This run uses the ASAP7 PDK with modified .lib files. The gates' delay, capacitance and power values were changed, so the results differ from those of the original ASAP7. The other PDK files (.lef, .gds, wire RC) are unchanged.

### config.mk
export PLATFORM = asap7
export DESIGN_NAME = button_led_ctrl
export DESIGN_NICKNAME = d
export VERILOG_FILES = /design/src/rtl/button_led_ctrl.sv
export SDC_FILE = /design/constraint.sdc
export NUM_CORES = 1
export LEC_CHECK = 0
export ABC_AREA = 1
export BUFFER_PORTS_ARGS = -buffer_cell BUFx2_ASAP7_75t_R
export CAP_MARGIN = 0
export CELL_PAD_IN_SITES_DETAIL_PLACEMENT = 2
export CELL_PAD_IN_SITES_GLOBAL_PLACEMENT = 2
export CORE_MARGIN = 1
export CORE_UTILIZATION = 40
export CORNER = TC
export DETAILED_ROUTE_END_ITERATION = 10
export PLACE_DENSITY_LB_ADDON = 0.1
export REMOVE_ABC_BUFFERS = 1
export SYNTH_ARGS = -nofsm -noshare
export SYNTH_HDL_FRONTEND = slang
export SYNTH_SLANG_ARGS = --single-unit
export TC_NLDM_LIB_FILES = /design/modified/asap7sc7p5t_AO_RVT_TT_nldm_211120.lib /design/modified/asap7sc7p5t_INVBUF_RVT_TT_nldm_220122.lib /design/modified/asap7sc7p5t_OA_RVT_TT_nldm_211120.lib /design/modified/asap7sc7p5t_SIMPLE_RVT_TT_nldm_211120.lib /design/modified/asap7sc7p5t_SEQ_RVT_TT_nldm_220123.lib
### constraint.sdc
# times in ps, capacitances in fF
create_clock -name clk -period 260 [get_ports clk]
set_input_delay 0 -clock clk [delete_from_list [all_inputs] [get_ports clk]]
set_output_delay 0 -clock clk [all_outputs]
set_load 1 [all_outputs]
### src/rtl/button_led_ctrl.sv
// Multi-channel push-button front end: 2-FF sync, debounce FSM, LED drive.
// Each channel runs in toggle or momentary mode and emits a press strobe.
module button_led_ctrl #(
    parameter int N_CH            = 4,
    parameter int DEBOUNCE_CYCLES = 1000000
) (
    input  logic            clk,
    input  logic            rst,
    input  logic [N_CH-1:0] btn,
    input  logic [N_CH-1:0] mode,
    input  logic            led_clr,
    output logic [N_CH-1:0] LED,
    output logic [N_CH-1:0] btn_db,
    output logic [N_CH-1:0] press_pulse
);

    localparam int CNT_W =
        (DEBOUNCE_CYCLES > 1) ? $clog2(DEBOUNCE_CYCLES) : 1;
    localparam logic [CNT_W-1:0] CNT_LAST =
        CNT_W'(DEBOUNCE_CYCLES - 1);

    typedef enum logic [1:0] {
        IDLE,
        DEB_PRESS,
        PRESSED,
        DEB_RELEASE
    } state_t;

    logic [N_CH-1:0] s1;
    logic [N_CH-1:0] s2;

    // Two-flop synchroniser for the raw asynchronous buttons
    always_ff @(posedge clk) begin
        if (rst) begin
            s1 <= '0;
            s2 <= '0;
        end else begin
            s1 <= btn;
            s2 <= s1;
        end
    end

    for (genvar i = 0; i < N_CH; i++) begin : g_ch
        state_t           state;
        logic [CNT_W-1:0] cnt;
        logic             db_q;
        logic             pulse_q;
        logic             led_q;
        logic             done;
        logic             press_now;
        logic             rel_now;
        logic             db_next;

        assign done = (cnt == CNT_LAST);

        // Debounced level as it will be after this edge; lets
        // momentary-mode LED track btn_db in the same cycle
        always_comb begin
            press_now = (state == DEB_PRESS) && s2[i] && done;
            rel_now   = (state == DEB_RELEASE) && !s2[i] && done;
            db_next   = db_q;
            if (press_now) begin
                db_next = 1'b1;
            end else if (rel_now) begin
                db_next = 1'b0;
            end
        end

        // Debounce FSM: a level must hold for the full count
        always_ff @(posedge clk) begin
            if (rst) begin
                state   <= IDLE;
                cnt     <= '0;
                db_q    <= 1'b0;
                pulse_q <= 1'b0;
            end else begin
                pulse_q <= 1'b0;
                unique case (state)
                    IDLE: begin
                        if (s2[i]) begin
                            state <= DEB_PRESS;
                            cnt   <= '0;
                        end
                    end
                    DEB_PRESS: begin
                        if (!s2[i]) begin
                            state <= IDLE;
                        end else if (done) begin
                            state   <= PRESSED;
                            db_q    <= 1'b1;
                            pulse_q <= 1'b1;
                        end else begin
                            cnt <= cnt + 1'b1;
                        end
                    end
                    PRESSED: begin
                        if (!s2[i]) begin
                            state <= DEB_RELEASE;
                            cnt   <= '0;
                        end
                    end
                    DEB_RELEASE: begin
                        if (s2[i]) begin
                            state <= PRESSED;
                        end else if (done) begin
                            state <= IDLE;
                            db_q  <= 1'b0;
                        end else begin
                            cnt <= cnt + 1'b1;
                        end
                    end
                    default: begin
                        state <= IDLE;
                        cnt   <= '0;
                    end
                endcase
            end
        end

        // LED drive: clear wins, then momentary follow, then toggle
        always_ff @(posedge clk) begin
            if (rst) begin
                led_q <= 1'b0;
            end else if (led_clr) begin
                led_q <= 1'b0;
            end else if (mode[i]) begin
                led_q <= db_next;
            end else if (press_now) begin
                led_q <= ~led_q;
            end
        end

        assign LED[i]         = led_q;
        assign btn_db[i]      = db_q;
        assign press_pulse[i] = pulse_q;
    end

endmodule

### asap7_excerpts/config.mk
# From asap7/config.mk (excerpt)
# The design's config.mk overrides what is set with ?=.
export DONT_USE_CELLS          = *x1p*_ASAP7* *xp*_ASAP7*
export DONT_USE_CELLS          += SDF* ICG*
export PLACE_DENSITY ?= 0.60
export MIN_ROUTING_LAYER       ?= M2
export MIN_CLK_ROUTING_LAYER   ?= M4
export MAX_ROUTING_LAYER       ?= M7
### asap7_excerpts/tech.lef
# From asap7/lef/asap7_tech_1x_201209.lef (excerpt)
LAYER M1
  TYPE ROUTING ;
  DIRECTION VERTICAL ;
  PITCH 0.036 ;
  WIDTH 0.018 ;
END M1
LAYER M2
  TYPE ROUTING ;
  DIRECTION HORIZONTAL ;
  WIDTH 0.018 ;
  PITCH 0.045 0.036 ;
END M2
LAYER M3
  TYPE ROUTING ;
  DIRECTION VERTICAL ;
  PITCH 0.036 ;
  WIDTH 0.018 ;
END M3
LAYER M4
  TYPE ROUTING ;
  DIRECTION HORIZONTAL ;
  PITCH 0.048 ;
  WIDTH 0.024 ;
END M4
LAYER M5
  TYPE ROUTING ;
  DIRECTION VERTICAL ;
  PITCH 0.048 ;
  WIDTH 0.024 ;
END M5
LAYER M6
  TYPE ROUTING ;
  DIRECTION HORIZONTAL ;
  PITCH 0.064 ;
  WIDTH 0.032 ;
END M6
LAYER M7
  TYPE ROUTING ;
  DIRECTION VERTICAL ;
  PITCH 0.064 ;
  WIDTH 0.032 ;
  TYPE ROUTING ;
  DIRECTION VERTICAL ;
END M7
# From asap7/lef/asap7sc7p5t_28_R_1x_220121a.lef (excerpt)
SITE asap7sc7p5t
  CLASS CORE ;
  SIZE 0.054 BY 0.270 ;
END asap7sc7p5t
### asap7_excerpts/setRC.tcl
# From asap7/setRC.tcl (excerpt)
# Resistance in kohm and capacitance in fF, per um of wire. Final timing uses extracted values instead.
set_layer_rc -layer M2 -resistance 4.62311E-02 -capacitance 1.84542E-01
set_layer_rc -layer M3 -resistance 3.63251E-02 -capacitance 1.53955E-01
set_layer_rc -layer M4 -resistance 2.03083E-02 -capacitance 1.89434E-01
set_layer_rc -layer M5 -resistance 1.93005E-02 -capacitance 1.71593E-01
set_layer_rc -layer M6 -resistance 1.18619E-02 -capacitance 1.76146E-01
set_layer_rc -layer M7 -resistance 1.25311E-02 -capacitance 1.47030E-01
set_wire_rc -signal -resistance 3.23151E-02 -capacitance 1.73323E-01
set_wire_rc -clock -resistance 5.13971E-02 -capacitance 1.44549E-01
### asap7_excerpts/modified/cells.lib
/* modified .lib: these are not the original PDK's values */
/* An excerpt, not the whole library; the values are the modified ones that the flow read. It holds,
   for a selection of cell families, the type with the most total area after synthesis of run 1. It
   also covers part of the worst setup path after layout of run 1. Some of that path's arcs have
   their delay table, with only the index points near the path's slews and loads. The other tables
   are samples, cut to their first index points. All files have the units and conditions of the
   first. Everything else is left out. */
/* /design/modified/asap7sc7p5t_AO_RVT_TT_nldm_211120.lib (modified) */
library (asap7sc7p5t_AO_RVT_TT_nldm_211120) {
  delay_model : table_lookup;
  capacitive_load_unit (1,ff);
  leakage_power_unit : "1pW";
  time_unit : "1ps";
  voltage_unit : "1V";
  nom_voltage : 0.7;
  lu_table_template (delay_template_7x7_x1) {
    variable_1 : input_net_transition;
    variable_2 : total_output_net_capacitance;
  }
  cell (AO21x1_ASAP7_75t_R) {
    area : 0.08748;
    leakage_power () {
      value : 111.626;
    }
    pin (Y) {
      direction : output;
      function : "(A1 * A2) + (B)";
      timing () {
        related_pin : "A1";
        timing_sense : positive_unate;
        timing_type : combinational;
        cell_rise (delay_template_7x7_x1) {
          index_1 ("5, 10");
          index_2 ("0.72, 1.44, 2.88");
          values ( \
            "20.1942, 24.1578, 31.3601", \
            "21.536, 25.4977, 32.6934" \
          );
        }
      }
    }
    pin (A1) {
      direction : input;
      capacitance : 0.739513;
    }
    pin (A2) {
      direction : input;
      capacitance : 0.758127;
    }
    pin (B) {
      direction : input;
      capacitance : 0.75908;
    }
  }
}
/* /design/modified/asap7sc7p5t_INVBUF_RVT_TT_nldm_220122.lib (modified) */
library (asap7sc7p5t_INVBUF_RVT_TT_nldm_211120) {
  lu_table_template (delay_template_7x7_x1) {
    variable_1 : input_net_transition;
    variable_2 : total_output_net_capacitance;
  }
  power_lut_template (power_template_7x7_x1) {
    variable_1 : input_transition_time;
    variable_2 : total_output_net_capacitance;
  }
  cell (BUFx2_ASAP7_75t_R) {
    area : 0.0729;
    leakage_power () {
      value : 158.254;
    }
    pin (Y) {
      direction : output;
      function : "A";
    }
    pin (A) {
      direction : input;
      capacitance : 0.539622;
    }
  }
  cell (BUFx6f_ASAP7_75t_R) {
    area : 0.1458;
    pin (Y) {
      direction : output;
      function : "A";
      timing () {
        related_pin : "A";
        timing_sense : positive_unate;
        timing_type : combinational;
        cell_fall (delay_template_7x7_x1) {
          index_1 ("10, 20, 40");
          index_2 ("2.88, 5.76, 11.52");
          values ( \
            "13.4412, 15.1515, 18.0147", \
            "16.1579, 17.844, 20.7075", \
            "20.728, 22.4977, 25.4608" \
          );
        }
      }
    }
    pin (A) {
      direction : input;
      capacitance : 1.2149;
    }
  }
  cell (INVx1_ASAP7_75t_R) {
    area : 0.04374;
    leakage_power () {
      value : 49.624;
    }
    pin (Y) {
      direction : output;
      function : "!A";
      timing () {
        related_pin : "A";
        timing_sense : negative_unate;
        timing_type : combinational;
        cell_rise (delay_template_7x7_x1) {
          index_1 ("5, 10, 20");
          index_2 ("0.72, 1.44, 2.88, 5.76");
          values ( \
            "4.69686, 6.69205, 10.5913, 18.3434", \
            "5.91556, 7.89881, 11.7728, 19.5418", \
            "7.88338, 10.3826, 14.3919, 22.0711" \
          );
        }
      }
      internal_power () {
        related_pin : "A";
        rise_power (power_template_7x7_x1) {
          index_1 ("5, 10, 20");
          index_2 ("0.72, 1.44");
          values ( \
            "0.14346, 0.147213", \
            "0.13716, 0.140701", \
            "0.134951, 0.137189" \
          );
        }
      }
    }
    pin (A) {
      direction : input;
      capacitance : 0.557935;
    }
  }
}
/* /design/modified/asap7sc7p5t_OA_RVT_TT_nldm_211120.lib (modified) */
library (asap7sc7p5t_OA_RVT_TT_nldm_211120) {
  lu_table_template (delay_template_7x7_x1) {
    variable_1 : input_net_transition;
    variable_2 : total_output_net_capacitance;
  }
  power_lut_template (power_template_7x7_x1) {
    variable_1 : input_transition_time;
    variable_2 : total_output_net_capacitance;
  }
  cell (OAI21x1_ASAP7_75t_R) {
    area : 0.11664;
    leakage_power () {
      value : 246.55;
    }
    pin (Y) {
      direction : output;
      function : "(!A1 * !A2) + (!B)";
      timing () {
        related_pin : "A1";
        timing_sense : negative_unate;
        timing_type : combinational;
        cell_fall (delay_template_7x7_x1) {
          index_1 ("5, 10, 20");
          index_2 ("1.44, 2.88, 5.76, 11.52");
          values ( \
            "6.55671, 9.34215, 14.8451, 25.8039", \
            "7.33623, 10.1486, 15.6746, 26.6426", \
            "8.70826, 11.7116, 17.3095, 28.294" \
          );
        }
      }
      internal_power () {
        related_pin : "B";
        when : "(!A1 * A2)";
        rise_power (power_template_7x7_x1) {
          index_1 ("5, 10");
          index_2 ("0.72, 1.44");
          values ( \
            "0.384218, 0.388345", \
            "0.373027, 0.3805" \
          );
        }
      }
    }
    pin (A1) {
      direction : input;
      capacitance : 0.978912;
    }
    pin (A2) {
      direction : input;
      capacitance : 0.838197;
    }
    pin (B) {
      direction : input;
      capacitance : 1.10061;
    }
  }
}
/* /design/modified/asap7sc7p5t_SIMPLE_RVT_TT_nldm_211120.lib (modified) */
library (asap7sc7p5t_SIMPLE_RVT_TT_nldm_211120) {
  lu_table_template (delay_template_7x7_x1) {
    variable_1 : input_net_transition;
    variable_2 : total_output_net_capacitance;
  }
  cell (AND2x2_ASAP7_75t_R) {
    area : 0.08748;
    leakage_power () {
      value : 136.305;
    }
    pin (Y) {
      direction : output;
      function : "(A * B)";
    }
    pin (A) {
      direction : input;
      capacitance : 0.599324;
    }
    pin (B) {
      direction : input;
      capacitance : 0.652639;
    }
  }
  cell (AND3x4_ASAP7_75t_R) {
    area : 0.20412;
    pin (Y) {
      direction : output;
      function : "(A * B * C)";
      timing () {
        related_pin : "A";
        timing_sense : positive_unate;
        timing_type : combinational;
        cell_fall (delay_template_7x7_x1) {
          index_1 ("20, 40, 80");
          index_2 ("2.88, 5.76, 11.52");
          values ( \
            "25.0424, 28.0188, 32.9622", \
            "31.1836, 34.1467, 39.1134", \
            "40.4016, 43.632, 48.8772" \
          );
        }
      }
    }
    pin (A) {
      direction : input;
      capacitance : 1.23369;
    }
    pin (B) {
      direction : input;
      capacitance : 1.18153;
    }
    pin (C) {
      direction : input;
      capacitance : 1.22114;
    }
  }
  cell (NAND2x1_ASAP7_75t_R) {
    area : 0.08748;
    leakage_power () {
      value : 84.849;
    }
    pin (Y) {
      direction : output;
      function : "(!A) + (!B)";
      timing () {
        related_pin : "A";
        timing_sense : negative_unate;
        timing_type : combinational;
        cell_rise (delay_template_7x7_x1) {
          index_1 ("5, 10, 20");
          index_2 ("0.72, 1.44, 2.88");
          values ( \
            "11.1035, 14.2752, 20.4614", \
            "12.939, 16.2148, 22.3803", \
            "16.8532, 20.0673, 26.3093" \
          );
        }
      }
    }
    pin (A) {
      direction : input;
      capacitance : 0.881263;
    }
    pin (B) {
      direction : input;
      capacitance : 0.881395;
    }
  }
  cell (NOR2x1_ASAP7_75t_R) {
    area : 0.08748;
    leakage_power () {
      value : 123.915;
    }
    pin (Y) {
      direction : output;
      function : "(!A * !B)";
    }
    pin (A) {
      direction : input;
      capacitance : 1.1015;
    }
    pin (B) {
      direction : input;
      capacitance : 1.1189;
    }
  }
  cell (NOR2x2_ASAP7_75t_R) {
    area : 0.1458;
    pin (Y) {
      direction : output;
      function : "(!A * !B)";
      timing () {
        related_pin : "A";
        timing_sense : negative_unate;
        timing_type : combinational;
        cell_fall (delay_template_7x7_x1) {
          index_1 ("20, 40");
          index_2 ("1.44, 2.88, 5.76, 11.52");
          values ( \
            "14.8093, 17.9043, 23.1793, 33.4809", \
            "19.6778, 23.8822, 30.5132, 41.1927" \
          );
        }
      }
    }
    pin (A) {
      direction : input;
      capacitance : 2.12387;
    }
    pin (B) {
      direction : input;
      capacitance : 2.25591;
    }
  }
  cell (OR3x1_ASAP7_75t_R) {
    area : 0.08748;
    leakage_power () {
      value : 91.8714;
    }
    pin (Y) {
      direction : output;
      function : "(A) + (B) + (C)";
      timing () {
        related_pin : "A";
        timing_sense : positive_unate;
        timing_type : combinational;
        cell_rise (delay_template_7x7_x1) {
          index_1 ("5, 10");
          index_2 ("0.72, 1.44");
          values ( \
            "11.442, 14.0739", \
            "12.8831, 15.51" \
          );
        }
      }
    }
    pin (A) {
      direction : input;
      capacitance : 0.727556;
    }
    pin (B) {
      direction : input;
      capacitance : 0.680266;
    }
    pin (C) {
      direction : input;
      capacitance : 0.680618;
    }
  }
  cell (XNOR2x1_ASAP7_75t_R) {
    area : 0.17496;
    leakage_power () {
      value : 406.609;
    }
    pin (Y) {
      direction : output;
      function : "(A * B) + (!A * !B)";
      timing () {
        related_pin : "A";
        timing_sense : positive_unate;
        timing_type : combinational;
        when : "B";
        cell_rise (delay_template_7x7_x1) {
          index_1 ("5, 10");
          index_2 ("0.72, 1.44");
          values ( \
            "21.5381, 23.9662", \
            "23.1422, 25.4634" \
          );
        }
      }
    }
    pin (A) {
      direction : input;
      capacitance : 1.53476;
    }
    pin (B) {
      direction : input;
      capacitance : 1.53151;
    }
  }
}
/* /design/modified/asap7sc7p5t_SEQ_RVT_TT_nldm_220123.lib (modified) */
library (asap7sc7p5t_SEQ_RVT_TT_nldm_220123) {
  lu_table_template (delay_template_7x7) {
    variable_1 : input_net_transition;
    variable_2 : total_output_net_capacitance;
  }
  power_lut_template (passive_power_template_7x1) {
    variable_1 : input_transition_time;
  }
  cell (DFFHQNx1_ASAP7_75t_R) {
    area : 0.2916;
    leakage_power () {
      value : 241.224;
    }
    pin (QN) {
      direction : output;
      function : "IQN";
      timing () {
        related_pin : "CLK";
        timing_sense : non_unate;
        timing_type : rising_edge;
        cell_rise (delay_template_7x7) {
          index_1 ("20, 40, 80");
          index_2 ("1.44, 2.88, 5.76");
          values ( \
            "47.102, 53.6899, 64.7346", \
            "51.5865, 58.1791, 69.2203", \
            "57.7517, 64.3484, 75.3932" \
          );
        }
      }
    }
    pin (CLK) {
      direction : input;
      capacitance : 0.617157;
      internal_power () {
        when : "(!D * !QN)";
        fall_power (passive_power_template_7x1) {
          index_1 ("5, 10, 20");
          values ( \
            "0.70582, 0.701598, 0.694342" \
          );
        }
      }
    }
    pin (D) {
      direction : input;
      capacitance : 0.726469;
    }
    ff (IQN,IQNN) {
      clocked_on : "CLK";
      next_state : "!D";
    }
  }
}
Results with the modified .lib:
* Cells and area after synthesis of run 1, for the excerpt's cell types *
cells by type
  cell type                      number  area of all instances (µm²)
  DFFHQNx1                       108     31.493
  OAI21x1                        93      10.848
  INVx1                          219     9.579
  NAND2x1                        88      7.698
  NOR2x1                         58      5.074
  AND2x2                         53      4.636
  OR3x1                          38      3.324
  AO21x1                         34      2.974
  BUFx2                          36      2.624
  NOR2x2                         4       0.583
  BUFx6f                         2       0.292
  AND3x4                         1       0.204
  XNOR2x1                        1       0.175
  types not in the excerpt (22)  189     21.360
  all cells                      924     100.864

* Worst setup path after layout of run 1, arc by arc *
With extracted wires. A load is pins plus wire; the timer also models wire resistance, so a delay can differ from the table's value at that load.

launch
  kind = flip-flop to flip-flop
  clock arrival at the launching flip-flop = 52.1 ps

arc by arc
  cell type  timing arc  edge in and out  wire delay to the input (ps)  slew at the input (ps)  output load (fF)  cell delay (ps)
  DFFHQNx1   CLK to QN   rise to rise     0.0                           28.0                    3.98              59.5
  NOR2x2     A to Y      rise to fall     0.3                           39.5                    3.54              25.2
  AND3x4     A to Y      fall to fall     0.2                           26.0                    7.11              30.8
  AND2x2     B to Y      fall to fall     0.5                           17.3                    2.42              22.1
  INVx1      A to Y      fall to rise     0.1                           12.2                    1.97              9.8
  OAI21x1    A1 to Y     rise to fall     0.2                           14.3                    3.15              11.2
  BUFx6f     A to Y      fall to fall     0.2                           17.4                    10.44             18.7
  INVx1      A to Y      fall to rise     1.7                           14.8                    5.67              20.3
  OAI21x1    B to Y      rise to fall     0.3                           37.1                    0.64              10.1
  INVx1      A to Y      fall to rise     0.1                           10.5                    0.56              5.6
  OA21x2     B to Y      rise to rise     0.0                           5.8                     1.11              14.1
  OAI21x1    A2 to Y     rise to fall     0.2                           7.2                     0.68              5.6
  INVx1      A to Y      fall to rise     0.1                           11.5                    0.77              6.3

at the end point
  arrival time = 295.3 ps
  data required time = 305.3 ps
  path slack = 10.0 ps

Results with the modified .lib:
==> impl_metrics.json, run 1 <==
{
  "required_ps": 305,
  "synthFlopType": "DFFHQNx1",
  "drt_iter0_markers": 117,
  "rsz0062_at_grt": "false",
  "post_synth.cell_area_avg_um2": 0.1092,
  "routed_wl_um": 2204,
  "drive_above_1_share": 0.2456,
  "netlist_instances": 924,
  "final_hold_viol_count": 0,
  "place_ws_ps": 7.815,
  "fp.dieW_um": 17.88,
  "cts.sinks": 108,
  "p_sw_frac": 0.2373,
  "p_per_area_mw_per_mm2": 9645,
  "clkPwrFrac": 0.381,
  "htreeDepth": 3,
  "crit_type": "flip-flop to flip-flop",
  "max_freq_mhz": 4000,
  "syn_area_um2": 100.9,
  "setup_viol_count_final": 0,
  "crit_path_frequent_cell": "INVx1",
  "crit_end": "g_ch[0].cnt[18]",
  "antenna_left": 0,
  "grt_use_total": 0.08465,
  "maxCapViolCount": 0,
  "ys_warn_count": 1,
  "layout_setup_ws_ps": 9.990,
  "place_hpwl_um": 1658,
  "hold_depth": 6,
  "crit_start": "g_ch[0].cnt[1]",
  "cts_made_buffers": 9,
  "regToRegEndpoint": "g_ch[0].cnt[18]",
  "cts_resized": 0,
  "min_path_type": "primary input to flip-flop",
  "cp_max_fo": 10,
  "grt_max_degree": 29,
  "die_area_um2": 319.7,
  "yosysSeqAreaShare": 0.3122,
  "wl_m2_um": 945,
  "pwr-share-comb": 0.064,
  "clock_skew_ps": 5.796,
  "final_cells": 1130,
  "clockBufferDepth": 2,
  "die_height_um": 17.88,
  "vias": 7287,
  "viasPerCell": 6.449,
  "gp_congestion": 0.5515,
  "status": "completed",
  "leakagePower_nw": 126.3,
  "worstPathCellList": "NOR2x2 > AND3x4 > AND2x2 > INVx1 > OAI21x1 > BUFx6f > INVx1 > OAI21x1 > INVx1 > OA21x2 > OAI21x1 > INVx1",
  "slew_violations": 0,
  "relSlewSlack": 0.7197,
  "n_fill_cell": 1744,
  "grt_pass1_vias": 7650,
  "num-nets-final": 1020,
  "root_buffer": "BUFx4",
  "cp_slowest_stage_delay_ps": 60,
  "layout_common_cells": "INVx1 (219), DFFHQNx1 (108), OAI21x1 (93)",
  "finalCritPeriodShare": 0.9616,
  "dr_wl_m4_um": 49,
  "r2r_start": "g_ch[0].cnt[1]",
  "async_flop_share": 0,
  "area_delta_synth_final_pct": 12.27,
  "dr.pass1.iters": 6,
  "final_common_cell": "INVx1",
  "synth_top_cell_by_area": "DFFHQNx1",
  "startpoint_type": "flip-flop",
  "max-vdd-ir-drop_v": 0.003102,
  "endpoint_kind": "flip-flop",
  "diodes": 0,
  "synth_cell_types": 35,
  "rr_worst_depth": 12,
  "synthTopCellsByArea": "DFFHQNx1 (31%), OAI21x1 (11%), INVx1 (9.5%), NAND2x1 (7.6%), NOR2x1 (5.0%)",
  "slowest_stage": "DFFHQNx1",
  "drt_drc_violations_left": 0,
  "cts_tree": "done",
  "seqPwrFrac": 0.555,
  "coreArea_um2": 247.8,
  "grt_pass1_wl_um": 3614,
  "initial_core_util": 0.4071,
  "overflow": 0,
  "num_io_pins": 23,
  "clk_latency_ps": 55,
  "critPathArrivalTime_ps": 295,
  "avgRoutedWirePerCell_um": 1.950,
  "clk_pin_slew_worst_paths_ps": 30,
  "period_needed_ps": 250.0,
  "port_buffers": 22,
  "ys_seq_elements": 108,
  "worst_pin_slew_ps": 89.68,
  "synth_top_area_frac": 0.3122,
  "worst-r2r-setup-slack_ps": 10,
  "p_sw_mw": 0.2592,
  "placed_cells": 1065,
  "dr.max_layer_used": "M5",
  "power_mw": 1.092,
  "m3_length_um": 1191,
  "num_rows": 58,
  "whs_ps": 3.213,
  "internal_power_mw": 0.8329
}
==> synth_stat cells, types with 2 or more instances <==
cell type	n
INVx1	219
DFFHQNx1	108
OAI21x1	93
NAND2x1	88
NOR2x1	58
AND2x2	53
AND3x1	49
OR3x1	38
BUFx2	36
AO21x1	34
AND4x1	29
OA21x2	23
AOI21x1	20
OAI22x1	14
OA31x2	8
OR4x1	7
NAND2x2	6
NAND3x1	6
OA211x2	5
BUFx3	4
NOR2x2	4
OR2x2	4
INVx2	3
AND3x2	2
BUFx6f	2
INVx3	2
==> state kept, by name, summed over array words and instances (netlist names) <==
name	count
s1	4
g_ch.cnt	80
g_ch.db_q	4
g_ch.led_q	4
s2	4
g_ch.pulse_q	4
g_ch.state	8
==> worst max-delay path: cells and delay by family (launching register included) <==
family                 cells  cell delay (ps)
buffers and inverters      5               61
AO/OA/AOI/OAI              4               41
flip-flops                 1               60
AND/OR/NAND/NOR            3               78
==> cells by family after synthesis <==
| family | count (synthesis) | share of synthesized area |
|---|---|---|
| buffers and inverters | 268 | 0.1341 |
| AND/OR/NAND/NOR | 348 | 0.3219 |
| AO/OA/AOI/OAI | 197 | 0.2268 |
| flip-flops | 108 | 0.3122 |
| XOR/XNOR | 3 | 0.004915 |
==> how the worst min path moves through the flow <==
| stage | endpoint | slack, ps | from |
|---|---|---|---|
| 2_1_floorplan | g_ch[1].db_q | -4 | rst |
| 3_3_place_gp | s1[3] | 19 | btn[3] |
| 3_5_place_dp | s1[3] | 20 | btn[3] |
| 4_1_cts | g_ch[1].led_q | 2 | led_clr |
| 5_1_grt | g_ch[1].led_q | 2 | led_clr |
| 6_report | g_ch[1].led_q | 3 | led_clr |
==> repair_timing <==
item                                    4_1_cts  5_1_grt
hold buffers                                 38        0
endpoints found under the setup margin        0        6
hold endpoints to repair                     12        0
setup buffers                                 0       11
==> power groups by stage <==
| stage | registers [mW] | logic [mW] | clock network, mW |
|---|---|---|---|
| after global placement | 0.633 | 0.0579 | 0 |
| after CTS | 0.606 | 0.0683 | 0.422 |
| after detailed placement | 0.633 | 0.0587 | 0 |
| final | 0.606 | 0.0698 | 0.417 |
| after global routing | 0.606 | 0.0739 | 0.435 |
| after floorplan | 0.633 | 0.0377 | 0 |
==> stage by stage <==
step / utilization / TNS, ps / cell area [um^2]
4_1_cts: 0.4529 / 0 / 112.2
6_report: 0.4570 / 0 / 113.2
5_1_grt: 0.4570 / 0 / 113.2
2_1_floorplan: - / -81.74 / 97.34
3_5_place_dp: 0.4304 / 0 / 106.6
3_3_place_gp: 0.4304 / 0 / 106.6
==> per-layer routing <==
metal | track usage | up-vias
M7 | 0 | -
M6 | 0 | 0
M5 | 0.01221 | 0
M4 | 0.01364 | 19
M3 | 0.1924 | 111
M2 | 0.1875 | 4089
M1 | - | 3068
==> layout make-up <==
type,count,area [um^2],share of cell area
clock inverter,3,0.7290,0.006437
inverter,225,10.00,0.08832
clock buffer,13,2.085,0.01841
sequential,108,31.49,0.2781
timing repair buffer,117,9.710,0.08575
multi-input combinational,548,55.84,0.4931
tap,116,3.383,0.02987
No activity file was read; power rests on OpenSTA's default activity.
==> run 2, diff against run 1 <==
--- a/config.mk
+++ b/config.mk
@@ -14,7 +14,7 @@
 export CORE_UTILIZATION = 40
 export CORNER = TC
 export DETAILED_ROUTE_END_ITERATION = 10
-export PLACE_DENSITY_LB_ADDON = 0.1
+export PLACE_DENSITY = 0.89
 export REMOVE_ABC_BUFFERS = 1
 export SYNTH_ARGS = -nofsm -noshare
 export SYNTH_HDL_FRONTEND = slang
Results with the modified .lib:
==> run 2 against run 1 <==
Compared with the run above: critical path depth down 3; combinational power is 3.2% lower; first-iteration DRC count decreased by 7.7%; critical path type unchanged; largest cell class unchanged.
==> impl_metrics.json, run 2 (synthesis gave the netlist of run 1 again) <==
{
  "status": "completed",
  "drt_iter0_markers": 108,
  "endpoint_kind": "flip-flop",
  "wl_m2_um": 919,
  "final_hold_viol_count": 0,
  "grt_max_degree": 21,
  "overflow": 0,
  "drive_above_1_share": 0.2441,
  "area_delta_synth_final_pct": 11.29,
  "gp_congestion": 0.5479,
  "grt_pass1_vias": 7699,
  "die_area_um2": 319.7,
  "port_buffers": 22,
  "initial_core_util": 0.4071,
  "clockBufferDepth": 2,
  "cp_max_fo": 10,
  "n_fill_cell": 1713,
  "largest_reg_flops": 80,
  "worst-r2r-setup-slack_ps": 7,
  "vias": 7354,
  "grt_pass1_wl_um": 3641,
  "place_ws_ps": 7.509,
  "regMostFlops": "g_ch.cnt",
  "htreeDepth": 3,
  "cts.sinks": 108,
  "cts_tree": "done",
  "drt_drc_violations_left": 0,
  "whs_ps": 4.022,
  "hold_depth": 6,
  "grt_use_total": 0.08596,
  "place_hpwl_um": 1623,
  "slew_violations": 0,
  "regToRegEndpoint": "g_ch[0].cnt[8]",
  "crit_end": "g_ch[0].cnt[8]",
  "layout_common_cells": "INVx1 (219), DFFHQNx1 (108), OAI21x1 (93)",
  "clock_skew_ps": 6.297,
  "clk_pin_slew_worst_paths_ps": 27,
  "layout_setup_ws_ps": 6.683,
  "setup_viol_count_final": 0,
  "avgRoutedWirePerCell_um": 1.966,
  "dr.pass1.iters": 4,
  "leakagePower_nw": 125.6,
  "finalCritPeriodShare": 0.9743,
  "r2r_start": "g_ch[0].cnt[1]",
  "num-nets-final": 1020,
  "power_mw": 1.037,
  "routed_wl_um": 2218,
  "slowest_stage": "DFFHQNx1",
  "fin_area_um2": 112.3,
  "min_path_type": "primary input to flip-flop",
  "clk_latency_ps": 55,
  "cts_made_buffers": 9,
  "viasPerCell": 6.520,
  "antenna_left": 0,
  "p_per_area_mw_per_mm2": 9237,
  "root_buffer": "BUFx4",
  "dr_wl_m4_um": 66,
  "max-vdd-ir-drop_v": 0.003311,
  "final_common_cell": "INVx1",
  "maxCapViolCount": 0,
  "cp_slowest_stage_delay_ps": 57,
  "rsz0062_at_grt": "false",
  "dpl_cell_area_um2": 107.6,
  "cp_top_family": "simple AND/OR/NAND/NOR gates",
  "m3_length_um": 1197,
  "num_rows": 58,
  "required_ps": 302,
  "worstPathCellList": "NOR2x2 > AND3x4 > AND2x2 > INVx1 > OAI21x1 > BUFx3 > AND2x4 > NAND2x1 > AOI21x1",
  "cp.depth": 9,
  "rr_worst_depth": 9,
  "fp.dieW_um": 17.88,
  "cts_resized": 0,
  "die_height_um": 17.88,
  "relSlewSlack": 0.7949,
  "coreArea_um2": 247.8,
  "critPathArrivalTime_ps": 295,
  "diodes": 0,
  "reg_top3": "g_ch.cnt (80), g_ch.state (8)",
  "path_buf_inv": 2,
  "startpoint_type": "flip-flop",
  "worst_pin_slew_ps": 65.64,
  "num_io_pins": 23,
  "crit_type": "flip-flop to flip-flop",
  "crit_start": "g_ch[0].cnt[1]",
  "max_freq_mhz": 3948,
  "period_needed_ps": 253.3
}
[run 2: cell count changes in the layout (fill, tap and decap cells not counted)]
cell       previous run  this run
BUFx10                1         2
BUFx2                60        56
BUFx24                2         1
BUFx3                52        59
BUFx6f                6         3
CKINVDCx8             2         0
[run 2: through the flow]
| step | util | TNS (ps) | instances |
|---|---|---|---|
| 2_1_floorplan | - | -81.74 | 881 |
| 4_1_cts | 0.4520 | 0 | 1125 |
| 3_5_place_dp | 0.4342 | 0 | 1077 |
| 5_1_grt | 0.4530 | 0 | 1128 |
| 6_report | 0.4530 | 0 | 1128 |
| 3_3_place_gp | 0.4342 | 0 | 1077 |
[run 2: what timing repair did]
item / in CTS / in global routing
setup endpoints to repair: 0 / 5
setup buffers: 0 / 3
hold buffers: 34 / 0
hold endpoints to repair: 14 / 0
[run 2: cell type report]
type,count,area [um^2],area share
Multi-Input combinational cell,548,55.84,0.4975
Sequential cell,108,31.49,0.2806
Inverter,225,10.00,0.08910
Timing Repair Buffer,117,9.594,0.08547
Tap cell,116,3.383,0.03013
Clock buffer,13,1.852,0.01650
Clock inverter,1,0.08748,0.0007793
[run 2: worst reg2reg max path, stage by stage (launching register included)]
cell and delay (ps):
DFFHQNx1 57, NOR2x2 23, AND3x4 30, AND2x2 23, INVx1 10, OAI21x1 14, BUFx3 25, AND2x4 29
NAND2x1 15, AOI21x1 16
[run 2: worst min path at each step]
stage                 start            end  slack, ps
finish              led_clr  g_ch[1].led_q          4
global route        led_clr  g_ch[1].led_q          2
CTS                 led_clr  g_ch[1].led_q        0.7
detailed placement   btn[3]          s1[3]         20
global placement     btn[2]          s1[2]         20
floorplan               rst   g_ch[1].db_q         -4
[run 2: power breakdown]
group / switching, mW / leakage, nW / total [mW] / internal, mW
Combinational: 0.0405 / 97.7 / 0.0676 / 0.0270
Sequential: 0.00233 / 24.9 / 0.606 / 0.604
Clock: 0.198 / 3.01 / 0.363 / 0.166
[run 2: layer usage]
metal,vias to the layer above,track usage,part of all wire
M1,3066,-,-
M2,4111,0.1861,0.41
M3,148,0.1969,0.54
M4,29,0.01047,0.030
M5,0,0.01850,0.015
M6,0,0,0
M7,-,0,0
==> run 3, diff against run 2 <==
--- a/config.mk
+++ b/config.mk
@@ -11,10 +11,11 @@
 export CELL_PAD_IN_SITES_DETAIL_PLACEMENT = 2
 export CELL_PAD_IN_SITES_GLOBAL_PLACEMENT = 2
 export CORE_MARGIN = 1
-export CORE_UTILIZATION = 40
+export CORE_UTILIZATION = 25
 export CORNER = TC
+export CTS_BUF_LIST = BUFx8_ASAP7_75t_R
 export DETAILED_ROUTE_END_ITERATION = 10
-export PLACE_DENSITY = 0.89
+export PLACE_DENSITY = 0.64
 export REMOVE_ABC_BUFFERS = 1
 export SYNTH_ARGS = -nofsm -noshare
 export SYNTH_HDL_FRONTEND = slang
Results with the modified .lib:
==> run 3 against run 2 <==
Compared with the run above: die area increased by 53%; critical endpoint is now g_ch[0].cnt[18]; non-clock buffer count is 4 lower; core utilization is 17 points lower; final cell count increased by 2.7%; power is 7.6% higher; highest routed layer unchanged; maximum frequency rose by 2.8%; global-route usage is 3.0 points lower; sequential share of layout area decreased by 0.64 points; clock skew is 1.0 ps lower; sequential cell count stayed put.
==> impl_metrics.json, run 3 (synthesis gave the netlist of run 1 again) <==
{
  "status": "completed",
  "clockBufferDepth": 2,
  "worst-r2r-setup-slack_ps": 14,
  "clock_skew_ps": 5.266,
  "rsz0062_at_grt": "false",
  "place_hpwl_um": 1656,
  "grt_use_total": 0.05622,
  "worst_pin_slew_ps": 76.28,
  "num-nets-final": 1016,
  "m3_length_um": 1078,
  "clk_pin_slew_worst_paths_ps": 22,
  "critPathArrivalTime_ps": 283,
  "reg_top3": "g_ch.cnt (80), g_ch.state (8)",
  "regToRegEndpoint": "g_ch[0].cnt[18]",
  "avgRoutedWirePerCell_um": 1.864,
  "p_sw_mw": 0.3040,
  "cts_made_buffers": 9,
  "port_buffers": 22,
  "crit_start": "g_ch[0].cnt[1]",
  "place_ws_ps": 14.48,
  "die_area_um2": 487.8,
  "wl_m2_um": 984,
  "worstHoldStart": "mode[3]",
  "drive_above_1_share": 0.2426,
  "power_mw": 1.116,
  "fp.dieW_um": 22.09,
  "drt_iter0_markers": 76,
  "pwr-share-comb": 0.058,
  "maxCapViolCount": 0,
  "routed_wl_um": 2158,
  "hold-path-endpoint": "g_ch[3].led_q",
  "n_fill_cell": 2275,
  "antenna_left": 0,
  "num_rows": 74,
  "cp_slowest_stage_delay_ps": 58,
  "dr_wl_m4_um": 63,
  "grt_max_degree": 27,
  "period_needed_ps": 246.4,
  "internal_power_mw": 0.8116,
  "clk_latency_ps": 48,
  "setup_viol_count_final": 0,
  "startpoint_type": "flip-flop",
  "viasPerCell": 6.141,
  "layout_setup_ws_ps": 13.63,
  "grt_pass1_vias": 7325,
  "finalCritPeriodShare": 0.9476,
  "num_io_pins": 23,
  "seqPwrFrac": 0.544,
  "area_delta_synth_final_pct": 13.89,
  "slowest_stage": "DFFHQNx1",
  "relSlewSlack": 0.7616,
  "gp_congestion": 0.5338,
  "largest_reg_flops": 80,
  "worstPathCellList": "NOR2x2 > AND3x4 > AND2x2 > INVx1 > OAI21x1 > BUFx3 > INVx1 > OAI21x1 > INVx1 > OA21x2 > OAI21x1 > INVx1",
  "clkPwrFrac": 0.397,
  "whs_ps": 3.651,
  "slew_violations": 0,
  "p_sw_frac": 0.2725,
  "cts_tree": "done",
  "crit_path_frequent_cell": "INVx1",
  "p_per_area_mw_per_mm2": 9713,
  "max_freq_mhz": 4059,
  "overflow": 0,
  "regMostFlops": "g_ch.cnt",
  "diodes": 0,
  "grt_pass1_wl_um": 3560,
  "coreArea_um2": 400.3,
  "crit_type": "flip-flop to flip-flop",
  "max-vdd-ir-drop_v": 0.003226,
  "final_hold_viol_count": 0,
  "vias": 7111,
  "hold_depth": 7,
  "cp_max_fo": 6,
  "initial_core_util": 0.2520,
  "r2r_start": "g_ch[0].cnt[1]",
  "endpoint_kind": "flip-flop",
  "die_height_um": 22.09,
  "final_common_cell": "INVx1",
  "root_buffer": "BUFx8",
  "utilization": 0.2870,
  "htreeDepth": 3,
  "drt_drc_violations_left": 0,
  "leakagePower_nw": 126.9,
  "rr_worst_depth": 12,
  "min_path_type": "primary input to flip-flop",
  "cts_resized": 0,
  "layout_common_cells": "INVx1 (219), DFFHQNx1 (108), OAI21x1 (93)",
  "cts.sinks": 108,
  "dr.pass1.iters": 4,
  "tns_ps": 0,
  "required_ps": 297
}
-- run 3: cell types whose count changed in the layout (fill, tap and decap cells not counted) --
| cell | previous run | this run |
|---|---|---|
| BUFx4 | 9 | 0 |
| BUFx8 | 0 | 9 |
| BUFx2 | 56 | 48 |
| BUFx3 | 59 | 63 |
| BUFx10 | 2 | 0 |
| CKINVDCx10 | 0 | 2 |
| CKINVDCx11 | 0 | 2 |
| BUFx24 | 1 | 0 |
| BUFx6f | 3 | 2 |
| CKINVDCx6p67 | 0 | 1 |
| CKINVDCx8 | 0 | 1 |
| INVx13 | 0 | 1 |
| INVx4 | 1 | 0 |
-- run 3: metal layers --
metal  track usage  part of all wire  vias up
M5         0.01248             0.015        0
M2          0.1300              0.46     3941
M3          0.1184              0.50       90
M6               0                 0        0
M1               -                 -     3061
M7               0                 0        -
M4         0.01049             0.029       19
-- run 3: worst max-delay path by stage --
stage / end / depth (start not counted) / slack, ps
2_1_floorplan: g_ch[0].cnt[16] / 9 / -23
3_3_place_gp: g_ch[0].cnt[18] / 12 / 16
3_5_place_dp: g_ch[0].cnt[18] / 12 / 14
4_1_cts: g_ch[0].cnt[11] / 10 / 13
5_1_grt: g_ch[1].cnt[4] / 9 / 0.8
6_report: g_ch[0].cnt[18] / 12 / 14
-- run 3: through the flow --
| step | area [um^2] | cells |
|---|---|---|
| 2_1_floorplan | 97.34 | 881 |
| 3_3_place_gp | 108.7 | 1113 |
| 3_5_place_dp | 108.7 | 1113 |
| 4_1_cts | 114.6 | 1155 |
| 5_1_grt | 114.9 | 1158 |
| 6_report | 114.9 | 1158 |
-- run 3: cell type report --
cell class	instances	area, um^2	area share
Tap cell	148	4.316	0.03757
Clock buffer	9	1.575	0.01371
Timing Repair Buffer	113	9.302	0.08097
Clock inverter	7	2.347	0.02043
Multi-Input combinational cell	548	55.84	0.4861
Inverter	225	10.00	0.08707
Sequential cell	108	31.49	0.2741
-- run 3: worst max-delay path, delay by kind of cell (launching register included) --
kind                   cells  cell delay [ps]
AND/OR/NAND/NOR            3               68
buffers and inverters      5               64
flip-flops                 1               58
AO/OA/AOI/OAI              4               44
-- run 3: power by group through the flow --
| stage | registers [mW] | clock network [mW] | logic (mW) |
|---|---|---|---|
| after floorplan | 0.633 | 0 | 0.0377 |
| after global placement | 0.632 | 0 | 0.0594 |
| after detailed placement | 0.633 | 0 | 0.0597 |
| after CTS | 0.608 | 0.455 | 0.0665 |
| after global routing | 0.607 | 0.467 | 0.0696 |
| final | 0.607 | 0.443 | 0.0651 |
-- run 3: timing repair --
action,in CTS,in global routing
endpoints found under the hold margin,10,0
hold buffers,26,0
setup endpoints to repair,0,2
setup buffers,0,3
